### src/rtl/splash_compositor.sv
// splash_compositor: layered SRAM image compositor with frame-stepped brightness fades
module splash_compositor #(
    parameter int                         NUM_LAYERS = 3,
    parameter int                         X_START    = 216,
    parameter int                         Y_START    = 27,
    parameter logic [12*NUM_LAYERS-1:0]   LAYER_X    = {12'd0, 12'd695, 12'd300},
    parameter logic [12*NUM_LAYERS-1:0]   LAYER_Y    = {12'd0, 12'd0, 12'd200},
    parameter logic [12*NUM_LAYERS-1:0]   LAYER_W    = {12'd100, 12'd100, 12'd200},
    parameter logic [12*NUM_LAYERS-1:0]   LAYER_H    = {12'd600, 12'd100, 12'd200},
    parameter logic [20*NUM_LAYERS-1:0]   LAYER_BASE = {20'hB98C0, 20'hC8320, 20'h00000},
    parameter logic [23:0]                BG_RGB     = 24'hF8F8F8,
    parameter int                         FADE_DIV   = 2
) (
    input  logic               i_clk,
    input  logic               i_rst,
    input  logic signed [12:0] i_h_count,
    input  logic signed [12:0] i_v_count,
    output logic [19:0]        o_sram_addr,
    output logic               o_sram_req,
    input  logic [15:0]        i_sram_data,
    input  logic               i_key,
    input  logic               i_restart,
    output logic [9:0]         o_red,
    output logic [9:0]         o_green,
    output logic [9:0]         o_blue,
    output logic               o_opening,
    output logic [4:0]         o_fade_level
);
    typedef enum logic [1:0] {FADE_IN, OPENING, FADE_OUT, DONE} state_e;

    localparam logic [15:0] DIV_LAST = 16'(FADE_DIV - 1);

    state_e                 state_q;
    logic [4:0]             level_q;
    logic [15:0]            div_q;
    logic                   opening_q;
    logic [NUM_LAYERS-1:0]  win;
    logic [19:0]            cnt_q [NUM_LAYERS];
    logic                   refresh;
    logic                   opaque;
    logic [9:0]             red_d, green_d, blue_d;
    logic [9:0]             red_q, green_q, blue_q;

    assign refresh      = (i_h_count == 13'sd0) && (i_v_count == 13'sd0);
    assign o_fade_level = level_q;
    assign o_opening    = opening_q;
    assign o_red        = red_q;
    assign o_green      = green_q;
    assign o_blue       = blue_q;

    for (genvar k = 0; k < NUM_LAYERS; k++) begin : g_layer
        localparam logic signed [12:0] XL = 13'(X_START + int'(LAYER_X[12*k +: 12]));
        localparam logic signed [12:0] XR = 13'(X_START + int'(LAYER_X[12*k +: 12]) + int'(LAYER_W[12*k +: 12]));
        localparam logic signed [12:0] YT = 13'(Y_START + int'(LAYER_Y[12*k +: 12]));
        localparam logic signed [12:0] YB = 13'(Y_START + int'(LAYER_Y[12*k +: 12]) + int'(LAYER_H[12*k +: 12]));
        assign win[k] = (i_h_count >= XL) && (i_h_count < XR) && (i_v_count >= YT) && (i_v_count < YB);
        // Every hit advances its counter, even when occluded, so each image stays aligned
        always_ff @(posedge i_clk) begin
            if (i_rst || refresh) begin
                cnt_q[k] <= LAYER_BASE[20*k +: 20];
            end else if (win[k]) begin
                cnt_q[k] <= cnt_q[k] + 20'd1;
            end
        end
    end

    // Lowest-index hit layer owns the single SRAM read this cycle
    always_comb begin
        o_sram_addr = '0;
        o_sram_req  = 1'b0;
        for (int k = NUM_LAYERS - 1; k >= 0; k--) begin
            if (win[k]) begin
                o_sram_addr = cnt_q[k];
                o_sram_req  = 1'b1;
            end
        end
    end

    function automatic logic [9:0] scale(input logic [9:0] c, input logic [4:0] l);
        return 10'((15'(c) * 15'(l)) >> 4);
    endfunction

    // Transparent winner pixels show the background; there is no fall-through
    always_comb begin
        opaque  = o_sram_req && i_sram_data[0];
        red_d   = opaque ? {i_sram_data[15:11], i_sram_data[15:11]} : {BG_RGB[23:16], 2'b00};
        green_d = opaque ? {i_sram_data[10:6], i_sram_data[10:6]}   : {BG_RGB[15:8], 2'b00};
        blue_d  = opaque ? {i_sram_data[5:1], i_sram_data[5:1]}     : {BG_RGB[7:0], 2'b00};
    end

    // Register the faded pixel colour for one cycle of latency
    always_ff @(posedge i_clk) begin
        if (i_rst) begin
            red_q   <= '0;
            green_q <= '0;
            blue_q  <= '0;
        end else begin
            red_q   <= scale(red_d, level_q);
            green_q <= scale(green_d, level_q);
            blue_q  <= scale(blue_d, level_q);
        end
    end

    // Fade sequencer: brightness steps once every FADE_DIV frames
    always_ff @(posedge i_clk) begin
        if (i_rst || i_restart) begin
            state_q   <= FADE_IN;
            level_q   <= '0;
            div_q     <= '0;
            opening_q <= 1'b1;
        end else begin
            case (state_q)
                FADE_IN: begin
                    if (refresh) begin
                        if (div_q == DIV_LAST) begin
                            div_q   <= '0;
                            level_q <= level_q + 5'd1;
                            if (level_q == 5'd15) begin
                                state_q <= OPENING;
                            end
                        end else begin
                            div_q <= div_q + 16'd1;
                        end
                    end
                end
                OPENING: begin
                    if (i_key) begin
                        state_q <= FADE_OUT;
                        div_q   <= '0;
                    end
                end
                FADE_OUT: begin
                    if (refresh) begin
                        if (div_q == DIV_LAST) begin
                            div_q   <= '0;
                            level_q <= level_q - 5'd1;
                            if (level_q == 5'd1) begin
                                state_q   <= DONE;
                                opening_q <= 1'b0;
                            end
                        end else begin
                            div_q <= div_q + 16'd1;
                        end
                    end
                end
                DONE: begin
                    level_q   <= '0;
                    opening_q <= 1'b0;
                end
            endcase
        end
    end
endmodule

### config.mk
export PLATFORM = asap7
export DESIGN_NAME = splash_compositor
export DESIGN_NICKNAME = d
export VERILOG_FILES = /design/src/rtl/splash_compositor.sv
export SDC_FILE = /design/constraint.sdc
export NUM_CORES = 1
export LEC_CHECK = 0
export ABC_AREA = 1
export BUFFER_PORTS_ARGS = -buffer_cell BUFx2_ASAP7_75t_R
export CAP_MARGIN = 20
export CORE_ASPECT_RATIO = 0.9
export CORE_MARGIN = 1.5
export CORE_UTILIZATION = 35
export CORNER = BC
export CTS_BUF_LIST = BUFx8_ASAP7_75t_R
export DETAILED_ROUTE_END_ITERATION = 10
export PLACE_DENSITY = 0.55
export SKIP_LAST_GASP = 1
export SYNTH_ARGS = -nofsm -noshare
export SYNTH_HDL_FRONTEND = slang
export SYNTH_SLANG_ARGS = --single-unit
### constraint.sdc
# times in ps, capacitances in fF
create_clock -name i_clk -period 1020 [get_ports i_clk]
set_input_delay 204 -clock i_clk [delete_from_list [all_inputs] [get_ports i_clk]]
set_output_delay 204 -clock i_clk [all_outputs]
set_load 2 [all_outputs]
Word-level counts from Yosys, hierarchy flattened
Memories as Yosys holds them, arrays and structs flattened.
Cells that the tools add are included.
{"block": "op_classes", "n_reduce_logical": 25, "addsub": 6, "mux": 43, "n_eq_ne": 14, "n_bitwise": 3, "multipliers": 3, "n_lt_le_gt_ge": 11}
{"cell": "two-way mux 20 bit", "count": 6}
{"cell": "adder 20 x 1 -> 20 bit, second input constant", "count": 3}
{"cell": "two-way mux 16 bit", "count": 3}
{"cell": "multiplier 10 x 5 -> 14 bit", "count": 3}
{"cell": "less-than comparator 13 x 11 -> 1 bit, second input constant", "count": 3}
{"cell": "case mux 16 bit (2 select lines)", "count": 1}
{"cell": "two-way mux 10 bit", "count": 3}
{"cell": ">= comparator 13 x 11 -> 1 bit, second input constant", "count": 2}
{"cell": ">= comparator 13 x 9 -> 1 bit, second input constant", "count": 2}
{"cell": "logical NOT 13 bit", "count": 2}
{"cell": "less-than comparator 13 x 10 -> 1 bit, second input constant", "count": 2}
{"cell": "two-way mux 5 bit", "count": 4}
{"cell": "adder 16 x 1 -> 16 bit, second input constant", "count": 1}
{"cell": "== test 16 x 1 -> 1 bit, second input constant", "count": 1}
{"cell": "two-way mux 1 bit", "count": 16}
{"cell": "case mux 5 bit (3 select lines)", "count": 1}
{"cell": "two-way mux 2 bit", "count": 7}
{"cell": "inequality test 2 bit, second input constant", "count": 7}
{"cell": ">= comparator 13 x 6 -> 1 bit, second input constant", "count": 1}
{"cell": "less-than comparator 13 x 8 -> 1 bit, second input constant", "count": 1}
{"cell": "logical AND 1 bit", "count": 11}
{"cell": "AND reduction 8 bit", "count": 1}
{"cell": "case mux 2 bit (3 select lines)", "count": 1}
{"cell": "nonzero test 3 bit", "count": 2}
{"cell": "16 further kinds", "count": 21}
{"block": "totals", "ram_bits": 60, "wordCells": 113, "regBits": 54, "inputBits": 46, "n_memories": 1, "out_inout_bits": 57}
{"name": "cnt_q", "words": 3, "width": 20, "rd": 3, "rd_clocked_by_memory_dff": 0, "wr": 3, "line": "38", "rtl": "logic [19:0] cnt_q [NUM_LAYERS];"}

Longest topological paths before layout
Gate-level depths: netlist (run 1).
{"block": "depth", "depth_word": 10, "mapped_depth": 30, "mapped_depth_nobuf": 29}

Least setup slack after synthesis (run 1)
No wires, ideal clock.
{"block": "synth_timing", "path_kind": "input -> register", "startpoint": "input i_h_count[9]", "endpoint": "register green_q[9], in the netlist o_green[9]", "path_stages": 30, "n_path_buf": 4, "setup_time_ps": 15.0, "arrival_ps": 772.5, "t_required_ps": 1005.0, "path_slack_ps": 232.5, "path_cell_list": "BUFx4f > NAND2x2 > INVx1 > NAND3x1 > INVx1 > OR4x1 > NOR2x1 > NOR2x2 > NAND2x2 > NAND2x2 > INVx5 > BUFx6f > BUFx2 > BUFx2 > AND3x1 > FAx1 > INVx1 > FAx1 > INVx1 > FAx1 > FAx1 > OA21x2 > OA21x2 > AND2x2 > OA22x2 > AO221x1 > AND2x2 > OA22x2 > AOI21x1 > OA21x2"}
{"block": "synth_via", "elab_chain_cells": 10, "word_cells_on_any_way": 21}
{"element": "start: declaration", "line": "16", "rtl": "input logic signed [12:0] i_h_count,"}
{"element": ">= comparator 13 x 9 -> 1 bit or less-than comparator 13 x 10 -> 1 bit (tied branches)", "line": "56", "rtl": "assign win[k] = (i_h_count >= XL) && (i_h_count < XR) && (i_v_count >= YT) && (i_v_count < YB);"}
{"element": "logical AND 1 bit (3 in a row)", "line": "56"}
{"element": "two-way mux 1 bit (2 in a row)", "line": "72", "rtl": "if (win[k]) begin"}
{"element": "two-way mux 1 bit (*)", "line": "72"}
{"element": "net o_sram_req", "line": "19", "rtl": "output logic o_sram_req,"}
{"element": "logical AND 1 bit (*)", "line": "85", "rtl": "opaque = o_sram_req && i_sram_data[0];"}
{"element": "two-way mux 10 bit (*)", "line": "87", "rtl": "green_d = opaque ? {i_sram_data[10:6], i_sram_data[10:6]} : {BG_RGB[15:8], 2'b00};"}
{"element": "multiplier 10 x 5 -> 14 bit (*)", "line": "80", "rtl": "return 10'((15'(c) * 15'(l)) >> 4);"}
{"element": "end signal: assignment", "line": "99", "rtl": "green_q <= scale(green_d, level_q);"}
{"element": "end: declaration", "line": "42", "rtl": "logic [9:0] red_q, green_q, blue_q;"}
Mark *: on every way through the listed nets, which the timed path passes. The rest lies on a longest branch.
A chain may end at the register's enable or synchronous reset.

Worst setup path in the final report (run 1)
{"block": "layout_timing", "startpoint": "input i_h_count[5]", "endpoint": "register green_q[9], in the netlist o_green[9]"}
{"block": "layout_via", "elab_chain_cells": 10, "word_cells_on_any_way": 21}
{"element": ">= comparator 13 x 9 -> 1 bit or less-than comparator 13 x 10 -> 1 bit (tied branches)", "line": "56"}
{"element": "logical AND 1 bit (3 in a row)", "line": "56"}
{"element": "two-way mux 1 bit (2 in a row)", "line": "72"}
{"element": "two-way mux 1 bit (*)", "line": "72"}
{"element": "logical AND 1 bit (*)", "line": "85"}
{"element": "two-way mux 10 bit (*)", "line": "87"}
{"element": "multiplier 10 x 5 -> 14 bit (*)", "line": "80"}
Mark *: on every way between the ends. The rest lies on a longest branch, timed or not.

==> flow_summary.yaml, run 1 <==
outcome:
  outcome: "finished, final reports clean"
power_and_ir_drop:
  p_per_area_mw_per_mm2: 2082
  power_frac_comb_pct: 8.1
  power_leakage_uw: 0.1256
  power.share.sequential_pct: 45.6
  p_int_uw: 269.4
  p_switching_uw: 100.7
  ir_worst_vdd_v: 0.0009388
  switching_share_pct: 27.20
  power_frac_clock_pct: 46.2
timing:
  hold_viol: 0
  tightest_slew_ps: 210.6
  worst_slack_ps: 225.6
  min_period_ps: 794.4
  rsz0062_at_grt: "no"
  clock.fmax_mhz: 1259
  setup_tns_ps: 0
  slew_headroom_pct: 34.19
  drv_slew: 0
  fin_skew_ps: 3.585
  setup_viol_count_final: 0
  finalCritPeriodShare_pct: 77.88
clock_tree:
  clkTransAtPathRegs_ps: 11
  clk_path_buf_depth: 2
  post_cts_resized: 0
  cts.sinks: 114
  cts_tree: "done"
  cts_root_buf: "BUFx8"
  cts_max_level: 4
  cts_setup_buffers: 0
  clkLatencyLatePin_ps: 51
  cts_buffers: 17
  postCtsHoldBufs: 0
final_layout:
  multi_input_area_sq_um: 114.2
  register_area_sq_um: 33.24
  syn2layout_area_growth_pct: 7.302
  drive_gt1_share_pct: 29.19
  num_antenna_cells: 0
  fillers: 2442
  nets: 1688
critical_path:
  worst-path-max-fanout: 32
  worst_setup_path_start_kind: "input pin"
  crit_type: "in -> reg"
  startpoint: "i_h_count[5]"
  critPathCaptureType: "register"
  crit_arrival_ps: 836
  critPathSlowestCell: "NOR2x1"
  crit_required_ps: 1061
  path_delay_family: "simple AND/OR/NAND/NOR gates"
  crit_buf_inv: 5
  cp_slowest_stage_delay_ps: 52
  crit_top_cell: "FAx1"
  rr_startpoint: "o_fade_level[2]"
die:
  fp.dieW_um: 25.94
  die_y_um: 23.64
  ios: 103
  core_area_sq_um: 469.8
  rows: 76
  initial_core_util_pct: 35.28
  die_area_sq_um: 613.3
synthesis:
  synth_comb_area_leader: "simple AND/OR/NAND/NOR gates"
  ys_seq_area_share_pct: 20.06
  syn_avg_cell_area_sq_um: 0.1103
  ys_ff_latch: 114
  ys_types: 45
  synth_fa_ha_area_share_pct: 9.052
  netlist_area_sq_um: 165.7
  yosys.area_share.xor_xnor_pct: 6.985
  synth_compound_area_share_pct: 21.83
  synth-main-ff-cell: "DFFHQNx1"
  synthArstFlopShare_pct: 0
  ys.warnings.count: 1
  syn_inst: 1503
  synth-simple-area-share_pct: 31.03
  syn-num-nets: 1618
global_route:
  grt_use_total_pct: 7.145
  grt_pass1_wl_mm: 5.648
  grt_max_degree: 37
  grt.overflow.total: 0
  grt_pass1_vias: 11329
detailed_routing:
  wl_per_cell_um: 2.020
  drcViolationCount: 0
  initialDrtViolationCount: 261
  vias: 11993
  ant_nets: 0
  viasPerCell: 6.900
  firstDrtPassIters: 4
  routed_wl_mm: 3.511
place:
  hpwl_mm: 2.765
  place_ws_ps: 175.2
  numPortBuffers: 102
  gp_congestion: 0.5607
min_path:
  worstHoldStart: "o_opening"
  hold_path_class: "reg -> reg"
job:
  max_cap_viol_count: 0
## stage by stage
step	utilization (%)	instance area (sq um)	total power [uW]	hold WS (ps)	instances
after floorplan	-	165.7	195.5	35.36	1503
after global placement	36.87	173.2	204.4	40.41	1705
after detailed placement	36.92	173.5	204.5	40.27	1706
after CTS	37.85	177.8	374.5	41.17	1738
after global routing	37.85	177.8	382.6	42.26	1738
final	37.85	177.8	370.2	40.10	1738
## synthesized netlist by cell type (all sizes together), types with 7 or more instances
master | instances | area (sq um)
BUF | 53 | 4.476
AO21 | 99 | 8.661
OR2 | 12 | 1.050
AO221 | 10 | 1.458
NAND3 | 25 | 4.010
OR4 | 9 | 0.9185
AND2 | 108 | 9.623
AND4 | 9 | 0.9331
DFFHQN | 114 | 33.24
INV | 309 | 13.84
XNOR2 | 16 | 2.595
AND3 | 109 | 9.535
XOR2 | 56 | 8.981
NOR2 | 136 | 12.25
OAI21 | 37 | 4.316
AOI21 | 47 | 5.482
MAJ | 7 | 0.9185
AO22 | 20 | 2.624
NAND2 | 110 | 10.21
OA21 | 88 | 8.981
AO32 | 17 | 1.983
FA | 69 | 14.08
OA211 | 12 | 1.400
## cell families (layout without fill, tap and decap cells)
| group | after synthesis | after routing |
|---|---|---|
| AOI/OAI and AO/OA | 338 | 338 |
| xor gates and xnor gates | 72 | 72 |
| adders and majority gates | 76 | 76 |
| buffers and inverters | 362 | 445 |
| DFF | 114 | 114 |
| and+or+nand+nor | 541 | 541 |
## path summary, 6_finish.rpt
path,end,slack (ps),depth (start not counted)
hold reg to reg,o_opening,40,1
setup reg to reg,o_blue[8],449,14
setup / recovery,o_green[9],226,27
hold / removal,o_opening,40,1
## worst reg2reg max path, stage delays in order, from the launching register on
cell and delay (ps):
DFFHQNx1 78, INVx1 96, AND2x2 46, FAx1 50
FAx1 59, FAx1 74, FAx1 27, INVx1 13
FAx1 29, INVx1 13, MAJx2 22, OAI21x1 18
AOI21x1 13, AND2x2 18, NOR2x1 7
## placed cells by master (no fill, tap or decap), types with 14 or more instances in the layout
master and instances:
NOR2x1 130, AO21x1 99, AND2x2 105, AO32x1 17, NAND2x1 100, XNOR2x2 14, XOR2x2 56, AO22x1 20
DFFHQNx1 114, BUFx8 19, FAx1 69, BUFx2 102, NAND3x1 25, INVx1 299, AND3x1 109, AOI21x1 47
OA21x2 88, OAI21x1 37
## final cells by class
type	count	area share [%]
well taps	152	2.492
repair buffers	104	4.361
flip-flops and latches	114	18.69
multi-input cells	1027	64.21
clock buffers	19	1.869
inverters	309	7.780
clock inverters	13	0.5985
## sequential cells by signal, summed over array words and instances (netlist names)
register      flops
cnt_q            60
div_q            16
o_blue           10
o_green          10
o_red            10
o_fade_level      5
state_q           2
o_opening         1
## layer usage
| metal | GRT usage (%) | up-vias | wire length, um |
|---|---|---|---|
| M1 | - | 4811 | - |
| M2 | 16.98 | 6636 | 1506 |
| M3 | 13.47 | 455 | 1653 |
| M4 | 2.372 | 91 | 245 |
| M5 | 2.114 | 0 | 106 |
| M6 | 0 | 0 | 0 |
| M7 | 0 | - | 0 |
## power by group through the flow
stage / Sequential, uW / Clock (uW) / Combinational (uW)
finish: 169 / 171 / 30.1
detailed placement: 174 / 0 / 30.3
global placement: 174 / 0 / 30.2
floorplan: 174 / 0 / 21.3
global route: 169 / 182 / 31.8
CTS: 169 / 175 / 30.4
Power figures use the tool's default switching activity.
==> inputs of run 2 (changes only) <==
--- a/config.mk
+++ b/config.mk
@@ -5,7 +5,7 @@
 export SDC_FILE = /design/constraint.sdc
 export NUM_CORES = 1
 export LEC_CHECK = 0
-export ABC_AREA = 1
+export ABC_AREA = 0
 export BUFFER_PORTS_ARGS = -buffer_cell BUFx2_ASAP7_75t_R
 export CAP_MARGIN = 20
 export CORE_ASPECT_RATIO = 0.9
@@ -14,7 +14,7 @@
 export CORNER = BC
 export CTS_BUF_LIST = BUFx8_ASAP7_75t_R
 export DETAILED_ROUTE_END_ITERATION = 10
-export PLACE_DENSITY = 0.55
+export PLACE_DENSITY = 0.56
 export SKIP_LAST_GASP = 1
 export SYNTH_ARGS = -nofsm -noshare
 export SYNTH_HDL_FRONTEND = slang
==> constraint.sdc (replaced) <==
# times in ps, capacitances in fF
create_clock -name i_clk -period 810 [get_ports i_clk]
set_input_delay 162 -clock i_clk [delete_from_list [all_inputs] [get_ports i_clk]]
set_output_delay 162 -clock i_clk [all_outputs]
set_load 2 [all_outputs]
==> flow_summary.yaml, run 2 <==
synthesis:
  synth_top_cell_area_share_pct: 21.73
  ys_types: 46
  synth-main-ff-cell: "DFFHQNx1"
  synth.most_common_cell: "INVx1"
  synthArstFlopShare_pct: 0
  ys_seq_area_share_pct: 21.73
  syn_inst: 1269
  synthTopCellsByArea: "DFFHQNx1, FAx1, XNOR2x2"
  ys.warnings.count: 1
  netlist_area_sq_um: 153.0
  syn-num-nets: 1384
  syn_avg_cell_area_sq_um: 0.1206
  ys_ff_latch: 114
  yosysTopAreaCell: "DFFHQNx1"
  synthTopCellsByCount: "INVx1, DFFHQNx1, AND3x1, NOR2x1, FAx1"
die:
  rows: 73
  core_area_sq_um: 433.2
  fp.dieW_um: 25.04
  die_area_sq_um: 571.8
  die_y_um: 22.84
  ios: 103
  initial_core_util_pct: 35.32
final_layout:
  layout_commonest_cell: "INVx1"
  fillers: 2141
  mostFrequentLayoutCells: "INVx1, DFFHQNx1, AND3x1, NOR2x1, BUFx2"
  nets: 1461
  num_antenna_cells: 0
  drive_gt1_share_pct: 36.89
  largest-register: "cnt_q"
  finalNonFillerCells: 1504
  syn2layout_area_growth_pct: 8.538
  largest_register_ffs: 60
  largestRegisters: "cnt_q: 60 flops, div_q: 16 flops"
place:
  numPortBuffers: 102
  hpwl_mm: 2.587
  gp_congestion: 0.5748
  dp.cells: 1473
global_route:
  grt_max_degree: 50
  grt_use_total_pct: 7.110
  grt_pass1_wl_mm: 5.295
  grt.overflow.total: 0
  grt_pass1_vias: 10464
critical_path:
  critPathSlowestCell: "FAx1"
  crit_chain: "BUFx2 > OR5x1 > OR3x1 > AO221x2 > OR2x2 > NAND2x1 > AND2x2 > BUFx3 > AO21x1 > FAx1 > FAx1 > INVx1 > FAx1 > XOR2x2 > NAND2x1 > OR4x1 > AO32x1 > NAND2x1 > AO221x1 > XNOR2x2 > AND2x2"
  cp_slowest_stage_delay_ps: 77
  crit_arrival_ps: 777
  worst_setup_path_start_kind: "input pin"
  crit_required_ps: 849
  worst-path-max-fanout: 27
  crit_type: "in -> reg"
  critPathCaptureType: "register"
timing:
  clock.fmax_mhz: 1355
  fin_skew_ps: 5.245
  rsz0062_at_grt: "no"
  drv_slew: 0
  hold_viol: 0
  min_period_ps: 738.2
  setup_viol_count_final: 0
  setup_tns_ps: 0
  holdWs_ps: 44.58
  finalCritPeriodShare_pct: 91.14
  slew_headroom_pct: 48.10
  tightest_slew_ps: 166.1
clock_tree:
  cts_setup_buffers: 0
  cts.sinks: 114
  cts_tree: "done"
  post_cts_resized: 0
  cts_max_level: 4
  cts_buffers: 17
  clk_path_buf_depth: 2
  cts_root_buf: "BUFx8"
  clkTransAtPathRegs_ps: 12
  clkLatencyLatePin_ps: 52
  postCtsHoldBufs: 0
detailed_routing:
  routed_wl_mm: 3.360
  initialDrtViolationCount: 279
  viasPerCell: 7.419
  vias: 11158
  drcViolationCount: 0
  wl_per_cell_um: 2.234
  ant_nets: 0
  firstDrtPassIters: 4
power_and_ir_drop:
  ir_worst_vdd_v: 0.001290
  p_per_area_mw_per_mm2: 2713
  power_leakage_uw: 0.1163
outcome:
  outcome: "finished, final reports clean"
job:
  max_cap_viol_count: 0
min_path:
  hold_path_class: "reg -> reg"
-- run 2: layer usage --
layer  global-route usage (%)  vias to the layer above  routed length [um]
M5                      1.878                        0                 103
M3                      13.40                      559                1568
M1                          -                     4308                   -
M4                      1.987                       74                 254
M6                          0                        0                   0
M2                      17.50                     6217                1434
M7                          0                        -                   0
-- run 2: final cells by class --
class                   instances  area (sq um)  area share [%]
flip-flops and latches        114         33.24           20.02
clock inverters                12         1.021          0.6146
inverters                     160         7.013           4.223
well taps                     146         4.257           2.564
repair buffers                118         8.835           5.320
multi-input cells             935         108.4           65.26
clock buffers                  19         3.324           2.002
-- run 2: kinds of logic after synthesis --
family	synth area share, %
AOI/OAI and AO/OA	16.32
xor gates and xnor gates	10.80
adders and majority gates	11.95
buffers and inverters	7.442
DFF	21.73
and+or+nand+nor	31.76
-- run 2: path summary, 6_finish.rpt --
path,from,endpoint,slack [ps],cells past startpoint
setup / recovery,i_h_count[9],o_blue[9],72,21
hold / removal,o_opening,o_opening,45,2
setup reg to reg,o_fade_level[3],o_green[9],224,20
hold reg to reg,o_opening,o_opening,45,2
-- run 2: critical path: cells and delay by family --
family | cells | cell delay [ps]
AND/OR/NAND/NOR | 9 | 210
XOR/XNOR | 2 | 62
adder cells (fa/ha/maj) | 3 | 163
buffers and inverters | 3 | 66
AO/OA/AOI/OAI | 4 | 107
-- run 2: through the flow --
step | total power (uW) | utilization [%] | worst slack (ps) | cell area (sq um)
after global placement | 243.4 | 37.33 | 29.74 | 161.7
after CTS | 455.0 | 38.34 | 77.31 | 166.1
after floorplan | 232.7 | - | 0.8238 | 153.2
after global routing | 463.2 | 38.34 | 51.46 | 166.1
final | 450.5 | 38.34 | 71.78 | 166.1
after detailed placement | 243.3 | 37.33 | 23.08 | 161.7
-- run 2: power by group --
group | switching [uW] | total, uW | internal, uW
sequential | 0.00623 | 212 | 212
combinational | 16.4 | 24.0 | 7.50
clock | 99.9 | 214 | 114
